$ cat src/rtl/alu_issue_ctrl.sv
// Command FIFO and issue controller that feeds a combinational ALU from registers and returns results in order.
// Define ALU_ISSUE_OPCHECK_EN to reject opcode 3'b111 with rsp_err instead of issuing it.
module alu_issue_ctrl #(
  parameter int WIDTH         = 32,
  parameter int DEPTH         = 4,
  parameter int SETTLE_CYCLES = 1
) (
  input  logic                     clk,
  input  logic                     rst,
  input  logic                     cmd_valid,
  output logic                     cmd_ready,
  input  logic [WIDTH-1:0]         cmd_a,
  input  logic [WIDTH-1:0]         cmd_b,
  input  logic [2:0]               cmd_op,
  output logic [WIDTH-1:0]         alu_a,
  output logic [WIDTH-1:0]         alu_b,
  output logic                     alu_s0,
  output logic                     alu_s1,
  output logic                     alu_s2,
  input  logic [WIDTH-1:0]         alu_result,
  output logic                     rsp_valid,
  input  logic                     rsp_ready,
  output logic [WIDTH-1:0]         rsp_result,
  output logic [2:0]               rsp_op,
  output logic                     rsp_err,
  output logic                     busy,
  output logic [$clog2(DEPTH):0]   level
);

  localparam int AW = $clog2(DEPTH);
  localparam int LW = AW + 1;
  localparam int CW = (SETTLE_CYCLES > 1) ? $clog2(SETTLE_CYCLES) : 1;

  typedef enum logic [1:0] {IDLE, SETTLE, RESP} state_t;

  typedef struct packed {
    logic [WIDTH-1:0] a;
    logic [WIDTH-1:0] b;
    logic [2:0]       op;
  } cmd_t;

  cmd_t            mem [DEPTH];
  cmd_t            head;
  logic [AW-1:0]   wr_ptr, rd_ptr;
  state_t          state, state_next;
  logic [CW-1:0]   cnt;
  logic [2:0]      op_q;
  logic            push, pop, load, capture, reject, rsp_clear, cnt_dec;
  logic            illegal_op;

  assign head      = mem[rd_ptr];
  assign cmd_ready = (level < LW'(DEPTH));
  assign push      = cmd_valid & cmd_ready;
  assign busy      = (state != IDLE) || (level != '0);

`ifdef ALU_ISSUE_OPCHECK_EN
  assign illegal_op = (head.op == 3'b111);
`else
  assign illegal_op = 1'b0;
`endif

  // NOTE: every comb output gets a default first so no path can infer a latch.
  always_comb begin
    state_next = state;
    pop        = 1'b0;
    load       = 1'b0;
    capture    = 1'b0;
    reject     = 1'b0;
    rsp_clear  = 1'b0;
    cnt_dec    = 1'b0;
    case (state)
      IDLE: begin
        if (level != '0) begin
          pop = 1'b1;
          if (illegal_op) begin
            reject     = 1'b1;
            state_next = RESP;
          end else begin
            load       = 1'b1;
            state_next = SETTLE;
          end
        end
      end
      SETTLE: begin
        if (cnt == '0) begin
          capture    = 1'b1;
          state_next = RESP;
        end else begin
          cnt_dec = 1'b1;
        end
      end
      RESP: begin
        if (rsp_ready) begin
          rsp_clear  = 1'b1;
          state_next = IDLE;
        end
      end
      default: state_next = IDLE;
    endcase
  end

  // NOTE: sequential state uses non-blocking assignments; reset is synchronous, so it lives inside the clocked branch.
  always_ff @(posedge clk) begin
    if (rst) state <= IDLE;
    else     state <= state_next;
  end

  // NOTE: FIFO storage is deliberately not reset; pointers and level alone define which entries are valid.
  always_ff @(posedge clk) begin
    if (push) mem[wr_ptr] <= '{a: cmd_a, b: cmd_b, op: cmd_op};
  end

  always_ff @(posedge clk) begin
    if (rst) begin
      wr_ptr <= '0;
      rd_ptr <= '0;
      level  <= '0;
    end else begin
      if (push) wr_ptr <= wr_ptr + 1'b1;
      if (pop)  rd_ptr <= rd_ptr + 1'b1;
      case ({push, pop})
        2'b10:   level <= level + 1'b1;
        2'b01:   level <= level - 1'b1;
        default: level <= level;
      endcase
    end
  end

  always_ff @(posedge clk) begin
    if (rst) begin
      alu_a      <= '0;
      alu_b      <= '0;
      alu_s0     <= 1'b0;
      alu_s1     <= 1'b0;
      alu_s2     <= 1'b0;
      op_q       <= '0;
      cnt        <= '0;
      rsp_valid  <= 1'b0;
      rsp_result <= '0;
      rsp_op     <= '0;
    end else begin
      if (load) begin
        alu_a  <= head.a;
        alu_b  <= head.b;
        alu_s0 <= head.op[2];
        alu_s1 <= head.op[1];
        alu_s2 <= head.op[0];
        op_q   <= head.op;
        cnt    <= CW'(SETTLE_CYCLES - 1);
      end else if (cnt_dec) begin
        cnt <= cnt - 1'b1;
      end
      if (capture) begin
        rsp_result <= alu_result;
        rsp_op     <= op_q;
        rsp_valid  <= 1'b1;
      end else if (reject) begin
        rsp_result <= '0;
        rsp_op     <= head.op;
        rsp_valid  <= 1'b1;
      end else if (rsp_clear) begin
        rsp_valid <= 1'b0;
      end
    end
  end

`ifdef ALU_ISSUE_OPCHECK_EN
  always_ff @(posedge clk) begin
    if (rst)          rsp_err <= 1'b0;
    else if (capture) rsp_err <= 1'b0;
    else if (reject)  rsp_err <= 1'b1;
  end
`else
  assign rsp_err = 1'b0;
`endif

endmodule

$ cat config.mk
export PLATFORM = ihp-sg13g2
export DESIGN_NAME = alu_issue_ctrl
export DESIGN_NICKNAME = d
export VERILOG_FILES = /design/src/rtl/alu_issue_ctrl.sv
export SDC_FILE = /design/constraint.sdc
export NUM_CORES = 1
export LEC_CHECK = 0
export ABC_AREA = 1
export BUFFER_PORTS_ARGS = -buffer_cell sg13g2_buf_2
export CAP_MARGIN = 40
export CORE_MARGIN = 20
export CORE_UTILIZATION = 64
export CTS_BUF_LIST = sg13g2_buf_8
export DETAILED_ROUTE_END_ITERATION = 8
export MAX_ROUTING_LAYER = Metal4
export PLACE_DENSITY_LB_ADDON = 0.2
export RECOVER_POWER = 25
export SETUP_SLACK_MARGIN = 0.4
export SLEW_MARGIN = 0
export SYNTH_ARGS = -nofsm -noshare
export SYNTH_HDL_FRONTEND = slang
export SYNTH_SLANG_ARGS = --single-unit
export TNS_END_PERCENT = 5
$ cat constraint.sdc
create_clock -name clk -period 1.6 [get_ports clk]
set_input_delay 0.08 -clock clk [delete_from_list [all_inputs] [get_ports clk]]
set_output_delay 0.08 -clock clk [all_outputs]
set_load 0.02 [all_outputs]
Yosys cells after proc, flatten, opt, wreduce, memory -nomap -nowiden
Memories as Yosys holds them, arrays and structs flattened. A register that Yosys moved wholly into a read port is not among the register bits.
Index checks and enable logic that the tools add are counted.
- register bits after elaboration: 116
- bits in writable memories: 268
- input port bits: 103
- output and inout bits: 109
- word-level logic and storage cells: 58
- memories: 1
- memory list (memory ; depth ; width ; rd ports ; clocked after memory_dff ; wr ports ; line ; source):
    mem ; 4 ; 67 ; 1 ; 1 ; 1 ; 42 ; cmd_t mem [DEPTH];
- $add $sub $neg: 5
- $lt $le $gt $ge: 1
- equality and inequality tests: 7
- mux-type cells: 21
- bitwise operators: 1
- reduce and logical (&&, ||, !) cells: 8
- operator list (cell ; number):
    2-to-1 mux 32 bit ; 1
    2-to-1 mux 1 bit ; 12
    2-to-1 mux 2 bit ; 5
    != test 2 bit (second input constant) ; 3
    case mux 2 bit (3 select lines) ; 1
    case mux 3 bit (2 select lines) ; 1
    nonzero test 2 bit ; 3
    adder 2 x 1 -> 2 bit (second input constant) ; 2
    == test 2 x 1 -> 1 bit (second input constant) ; 2
    == test 2 bit (second input constant) ; 2
    adder 3 x 1 -> 3 bit (second input constant) ; 1
    less-than comparator 3 bit (second input constant) ; 1
    2-to-1 mux 3 bit ; 1
    AND reduction 3 bit ; 1
    nonzero test 3 bit ; 1
    subtractor 3 x 1 -> 3 bit (second input constant) ; 1
    logical NOT 2 bit ; 1
    OR reduction 2 bit ; 1
    bitwise AND 1 bit ; 1
    logical OR 1 bit ; 1
    subtractor 1 bit (second input constant) ; 1

Logic depth before layout (Yosys ltp)
Gate-level depths: netlist of run 1.
- depth after elaboration: 5
- gate-level depth with buffers: 10
- depth with buffers taken out: 8

Worst setup path after synthesis of run 1
OpenSTA, ideal clock, no wires.
- kind: register to register
- start point: register level[2]
- end point: memory mem[3][10] in the netlist's numbering
- library setup time: 0.126 ns
- arrival time: 0.875 ns
- required time: 1.474 ns
- path slack: 0.598 ns
- cell stages (with the launch flop): 11
- buffers on the path: 3
- clock period less this slack: 1.002 ns
- cells stage by stage: dfrbpq_1 inv_8 nand2_2 inv_4 nand2_2 inv_2 nand2_2 buf_8 buf_16 buf_16 o21ai_1
- word-level cells in the longest chain between the ends: 4
- ends and longest elaborated chain (element ; line ; source):
    start: declaration ; 27 ; output logic [$clog2(DEPTH):0] level
    start signal: assignment ; 122 ; 2'b10: level <= level + 1'b1;
    start signal: assignment ; 123 ; 2'b01: level <= level - 1'b1;
    start signal: assignment ; 124 ; default: level <= level;
    less-than comparator 3 bit ; 52 ; assign cmd_ready = (level < LW'(DEPTH));
    via cmd_ready ; 11 ; output logic cmd_ready,
    bitwise AND 1 bit ; 53 ; assign push = cmd_valid & cmd_ready;
    2-to-1 mux 1 bit ; 110 ; if (push) mem[wr_ptr] <= '{a: cmd_a, b: cmd_b, op: cmd_op};
    2-to-1 mux 1 bit (not written as such) ; 110 ;
    end: declaration ; 42 ;
The timed path passes the listed nets, and every way through them passes these cells.

Worst setup path after layout of run 1
- start point: register level[0]
- end point: register alu_b[18]
- word-level cells in the longest chain between the ends: 3
- ends and longest elaborated chain (element ; line ; source):
    nonzero test 3 bit ; 73 ; if (level != '0) begin
    2-to-1 mux 1 bit ; 73 ;
    2-to-1 mux 1 bit ; 71 ; case (state)
    end signal: assignment ; 144 ; alu_b <= head.b;
    end: declaration ; 16 ; output logic [WIDTH-1:0] alu_b,
Every way passes these cells.
A chain may end at the register's enable or synchronous reset.

==> results of run 1 <==
-- power breakdown --
| group | switching [mW] | internal, mW | total (mW) |
|---|---|---|---|
| Clock | 2.29 | 2.63 | 4.92 |
| Sequential | 1.14 | 17.3 | 18.5 |
| Combinational | 5.17 | 3.24 | 8.41 |
| Total | 8.61 | 23.2 | 31.8 |
-- state kept, by name, summed over array words and instances, names as in the netlist, named ones only --
register / flops
rsp_valid: 1
rd_ptr: 2
level: 3
alu_b: 32
alu_a: 32
mem: 268
rsp_result: 32
wr_ptr: 2
cnt: 1
op_q: 2
state: 2
alu_s0: 1
rsp_op: 3
-- per-stage QoR --
stage / std cells / setup WS (ps)
floorplan: 2279 / 598
global placement: 2595 / 347
detailed placement: 2597 / 233
CTS: 2696 / 372
global route: 2703 / 201
finish: 2703 / 290
-- area by class of cell --
type	count	area [um2]
flip-flops and latches	383	18800
fillers	2120	10400
multi-input cells	1189	10300
repair buffers	507	4480
tie cells	384	2790
clock buffers	57	1340
inverters	182	1030
clock inverters	1	5.44
-- repair_timing --
| action | 4_1_cts | 5_1_grt |
|---|---|---|
| hold buffers | 36 | 1 |
| resized for setup | 20 | 42 |
| hold endpoints to repair | 42 | 1 |
| setup endpoints to repair | 185 | 225 |
| setup buffers | 5 | 6 |
| pin swaps | 0 | 6 |
-- cell usage after synthesis, drive strengths merged --
cell	instances	area, um2
o21ai	438	3970
dfrbpq	383	18800
nand2	351	2570
inv	182	1020
buf	141	2200
nand2b	135	1220
a21oi	112	1020
a22oi	67	727
and2	67	608
nor2	6	54.4
nand3	5	45.4
nor3	3	27.2
a21o	1	12.7
nand3b	1	12.7
nand4	1	10.9
nor4	1	10.9
tiehi	1	7.26
tielo	1	7.26
xor2	1	14.5
-- layout by cell type, fill, tap and decap left out, drive strengths merged --
| master | instances |
|---|---|
| nand2b | 135 |
| a21o | 1 |
| nand3b | 1 |
| a22oi | 67 |
| buf | 527 |
| xor2 | 1 |
| dlygate4sd3 | 37 |
| a21oi | 112 |
| tielo | 1 |
| nor3 | 3 |
| nor2 | 6 |
| o21ai | 438 |
| nand4 | 1 |
| nor4 | 1 |
| inv | 183 |
| tiehi | 383 |
| dfrbpq | 383 |
| and2 | 67 |
| nand2 | 351 |
| nand3 | 5 |
-- worst max-delay path: cells and delay by family, from the launching register on --
kind	cells	cell delay, ps
and+or+nand+nor	3	390
AOI/OAI and AO/OA	2	180
buffers and inverters	4	410
DFF	1	220
-- worst max-delay path by stage --
stage | start | to | cells past startpoint
6_report | level[0]$_SDFFE_PP0P_ | alu_b[18]$_SDFFE_PP0P_ | 9
2_1_floorplan | level[2]$_SDFFE_PP0P_ | mem[3][10]$_DFFE_PP_ | 10
5_1_grt | level[0]$_SDFFE_PP0P_ | alu_a[25]$_SDFFE_PP0P_ | 10
3_3_place_gp | level[2]$_SDFFE_PP0P_ | mem[1][55]$_DFFE_PP_ | 9
3_5_place_dp | level[0]$_SDFFE_PP0P_ | alu_a[25]$_SDFFE_PP0P_ | 10
4_1_cts | level[2]$_SDFFE_PP0P_ | mem[3][44]$_DFFE_PP_ | 9
-- logic make-up after synthesis --
| family | Yosys count |
|---|---|
| AO/OA/AOI/OAI | 618 |
| XOR/XNOR | 1 |
| buffers and inverters | 323 |
| flip-flops | 383 |
| other | 2 |
| AND/OR/NAND/NOR | 570 |
-- metal layers --
| metal | routed length [um] | vias up | GRT usage [%] |
|---|---|---|---|
| Metal1 | - | 7746 | - |
| Metal5 | 0 | - | - |
| Metal4 | 2600 | 0 | 0.502 |
| Metal3 | 27900 | 416 | 18.3 |
| Metal2 | 34700 | 6848 | 30.3 |
==> reports/results.ini, run 1 <==
[detailed_routing]
wl_per_cell_um=24.1
viasPerCell=5.55
routed_wl_um=65300
vias=15000
dr.pass1.iters=4
drc=0
ant_nets=0
first_iter_violations=776

[cells_and_area]
drive_gt1_share_pct=9.21
utilization_pct=78.8
antenna_cells=0
final_nets=2807
finalInstanceArea_um2=38700
syn_to_final_growth_pct=19.8

[timing]
finClkSkew_ps=11.0
tightest_slew_ps=201
final.setup.tns_ps=0
drv_slew=0
rsz0062_at_grt=true
setup_viol=0
relSlewSlack_pct=92.0
period_needed_ps=1310
timing.hold.ws_ps=23.5
fin_crit_sh_pct=81.9
drv_fanout=0
fmax_ghz=0.763
hold_violations=0

[floorplanning]
start_util_pct=65.7
tap_cells=0
rows=58
die_area_um2=70100
die_h_um=265
die_w_um=265
core_area_um2=49100
num_io_pins=212

[cts]
cts_buffers=57
cts_tree=built
clkSinkCount=383
clock_path_buffers=3
cts_root_buffer=buf_8
htree_levels=3
clk_pin_slew_ps=30
worstSkewPairLatency_ps=300

[worst_setup_path]
cp.arrival_ps=1480
endpoint_kind=register
path_cells=nor2_1 > nand2_1 > nand2_1 > inv_8 > buf_8 > buf_1 > buf_1 > o21ai_1 > a21oi_1
rr_startpoint=level[0]$_SDFFE_PP0P_
r2r.worst_path.cells=9
slowest_delay_ps=220
required_ps=1770
r2r_end=alu_b[18]$_SDFFE_PP0P_
worstSetupPathType=register to register
critPathMaxFanout=7
r2r_slack_ps=290
start_kind=register
slowest_stage=dfrbpq_1

[pwr]
ir_worst_vdd_mv=15.5
power.density_nw_per_um2=822
p_total_mw=31.8
power.leakage_nw=878

[worst_hold_path]
hp-class=input port to register
hold_path_startpoint=cmd_b[14]
hold_end=mem[1][17]$_DFFE_PP_
hold_depth=3

[global_route]
grt_overflow=0
grt_pass1_wl_um=101000
track_usage_pct=16.5
grt_pass1_vias=15200
antenna_found_initial=0
grt_max_degree=9

[run_status]
status=complete, no violations

[placed_design]
numPortBuffers=210
routabilityCongestion=0.626
placed_area_um2=36700
dp_hpwl_um=47600

[flow_run]
drv_cap=0

[synth]
synth_seq_cells=383
ys_seq_area_share_pct=58.1
synth_comb_area_leader=compound AO/OA/AOI/OAI gates
synth_cell_types=28
synth_simple_gate_area_share_pct=14.1
synth.mux.area_fraction_pct=0
synth_compound_area_share_pct=17.7
syn_inst=1897
syn_area_um2=32300
yosysWarnings=1
synth-xor-area-share_pct=0.0449
synth.avg_cell_area_um2=17.0

No activity file was read; power rests on OpenSTA's default activity.
==> inputs of run 2 (changes only) <==
Settings changed: CORE_UTILIZATION 64 to 54.
Clock period 1.6 ns to 1.14 ns, I/O delays scaled along.
==> run 2 against run 1 <==
Clock skew fell by 2.8 ps. First-iteration DRC count rose by 6.4%. Maximum frequency rose by 15%. Non-clock buffer count rose by 77. Register-to-register slack got worse by 290 ps. Power rose by 57%. Combinational power rose by 100%. Die area rose by 16%. Hold slack got worse by 7.8 ps. Routed wire length rose by 8.6%. Largest power group unchanged.
==> reports/results.ini, run 2 (synthesis gave the netlist of run 1 again) <==
[cts]
cts_root_buffer=buf_8
clk_pin_slew_ps=30
cts_buffers=57
htree_levels=3
worstSkewPairLatency_ps=290
cts_tree=built
clkSinkCount=383
clock_path_buffers=3

[floorplanning]
core_area_um2=59100
die_area_um2=81000
die_h_um=285
num_io_pins=212
tap_cells=0
start_util_pct=54.7
rows=64
die_w_um=285

[worst_setup_path]
start_kind=register
endpoint_kind=register
critPathMaxFanout=4
slowest_stage=dfrbpq_2
crit_path_frequent_cell=buf_1
required_ps=1310
r2r_slack_ps=0.2
cp_top_family=buffers and inverters
worstSetupPathType=register to register
slowest_delay_ps=210
r2r_end=wr_ptr[1]$_SDFFE_PP0P_
path_cells=inv_8 > nand2_2 > inv_4 > nand2_2 > buf_1 > buf_1 > buf_1 > buf_1 > buf_1 > buf_1 > buf_2 > nand2_2 > a21oi_2
cp_num_buf_inv=9
cp.arrival_ps=1310
r2r.worst_path.cells=13
rr_startpoint=level[2]$_SDFFE_PP0P_

[detailed_routing]
first_iter_violations=826
wl_per_cell_um=25.5
ant_nets=0
dr.pass1.iters=5
drc=0
route.metal3.wl_um=29400
drt-metal2-wl_um=38700
wl_metal4_um=2730
vias=15300
routed_wl_um=70900
viasPerCell=5.51

[placed_design]
numPortBuffers=210
dp_hpwl_um=47900
routabilityCongestion=0.688

[cells_and_area]
syn_to_final_growth_pct=40.2
utilization_pct=76.6
drive_gt1_share_pct=17.5
regMostFlops=mem
largest_reg_flops=268
layout_commonest_cell=o21ai_1
final_nets=2884
layout_common_cells=o21ai_1, tiehi, dfrbpq_1
antenna_cells=0

[worst_hold_path]
hp-class=input port to register
hold_end=mem[0][61]$_DFFE_PP_
hold_depth=3
hold_path_startpoint=cmd_a[26]

[global_route]
antenna_found_initial=0
grt_max_degree=9
track_usage_pct=14.1
grt_pass1_wl_um=100000
grt_pass1_vias=15200
grt_overflow=0

[pwr]
power.density_nw_per_um2=1100
power.leakage_nw=1300
ir_worst_vdd_mv=40.7

[timing]
rsz0062_at_grt=true
tightest_slew_ps=238
finClkSkew_ps=8.25
setup_viol=0
period_needed_ps=1140
timing.hold.ws_ps=15.6
fin_crit_sh_pct=100
final.setup.tns_ps=0
hold_violations=0
drv_slew=0
relSlewSlack_pct=90.5
drv_fanout=0
fmax_ghz=0.877

[flow_run]
drv_cap=0

[run_status]
status=complete, no violations

[run 2: cell types whose count changed in the layout (fill, tap and decap cells not counted), sizes merged]
cell	change
buf	+44
dlygate4sd3	+33
[run 2: final cells by class]
| type | instances | area [um2] |
|---|---|---|
| sequential | 383 | 18800 |
| multi-input combinational | 1189 | 10600 |
| tie | 384 | 2790 |
| clock buffer | 57 | 1340 |
| timing repair buffer | 584 | 10700 |
| fill | 2323 | 13800 |
| inverter | 182 | 1050 |
| clock inverter | 1 | 5.44 |
[run 2: worst register-to-register path, stage delays in order, from the launching register on]
cell and delay [ps]:
dfrbpq_2 210, inv_8 30, nand2_2 80, inv_4 40, nand2_2 70, buf_1 80, buf_1 70, buf_1 80
buf_1 70, buf_1 70, buf_1 60, buf_2 70, nand2_2 40, a21oi_2 60
[run 2: through the flow]
stage / worst slack [ps] / power (mW) / instance area (um2) / cells
floorplan: 181 / 34.1 / 35100 / 2279
global placement: 26.1 / 38.2 / 37500 / 2608
detailed placement: -461 / 38.7 / 37600 / 2614
CTS: 80.1 / 46.3 / 40700 / 2771
global route: -62.4 / 52.0 / 45300 / 2780
finish: 0.201 / 49.8 / 45300 / 2780
[run 2: power by group]
part | switching, mW | total [mW] | internal [mW]
logic | 8.17 | 16.9 | 8.69
registers | 1.66 | 26.0 | 24.3
clock network | 3.25 | 6.94 | 3.69
[run 2: layer usage]
layer   global-route usage (%)  vias up  part of all wire (%)
Metal5                       -        -                     0
Metal4                  0.0802        0                   3.9
Metal3                    16.2      419                    42
Metal2                    25.4     6985                    55
Metal1                       -     7910                     -
[run 2: repair_timing]
action,in CTS,in global routing
setup buffers,31,7
setup endpoints to repair,385,391
pin swaps,11,157
resized for setup,72,474
hold buffers,68,2
hold endpoints to repair,133,2
[run 2: worst max path at each step]
stage | slack, ps | depth (start not counted) | from | endpoint
finish | 0.2 | 13 | level[2]$_SDFFE_PP0P_ | wr_ptr[1]$_SDFFE_PP0P_
global route | -60 | 13 | level[2]$_SDFFE_PP0P_ | wr_ptr[1]$_SDFFE_PP0P_
CTS | 80 | 10 | level[2]$_SDFFE_PP0P_ | mem[1][40]$_DFFE_PP_
detailed placement | -460 | 9 | rst | alu_a[30]$_SDFFE_PP0P_
global placement | 30 | 9 | level[2]$_SDFFE_PP0P_ | mem[3][42]$_DFFE_PP_
floorplan | 180 | 10 | level[2]$_SDFFE_PP0P_ | mem[3][10]$_DFFE_PP_
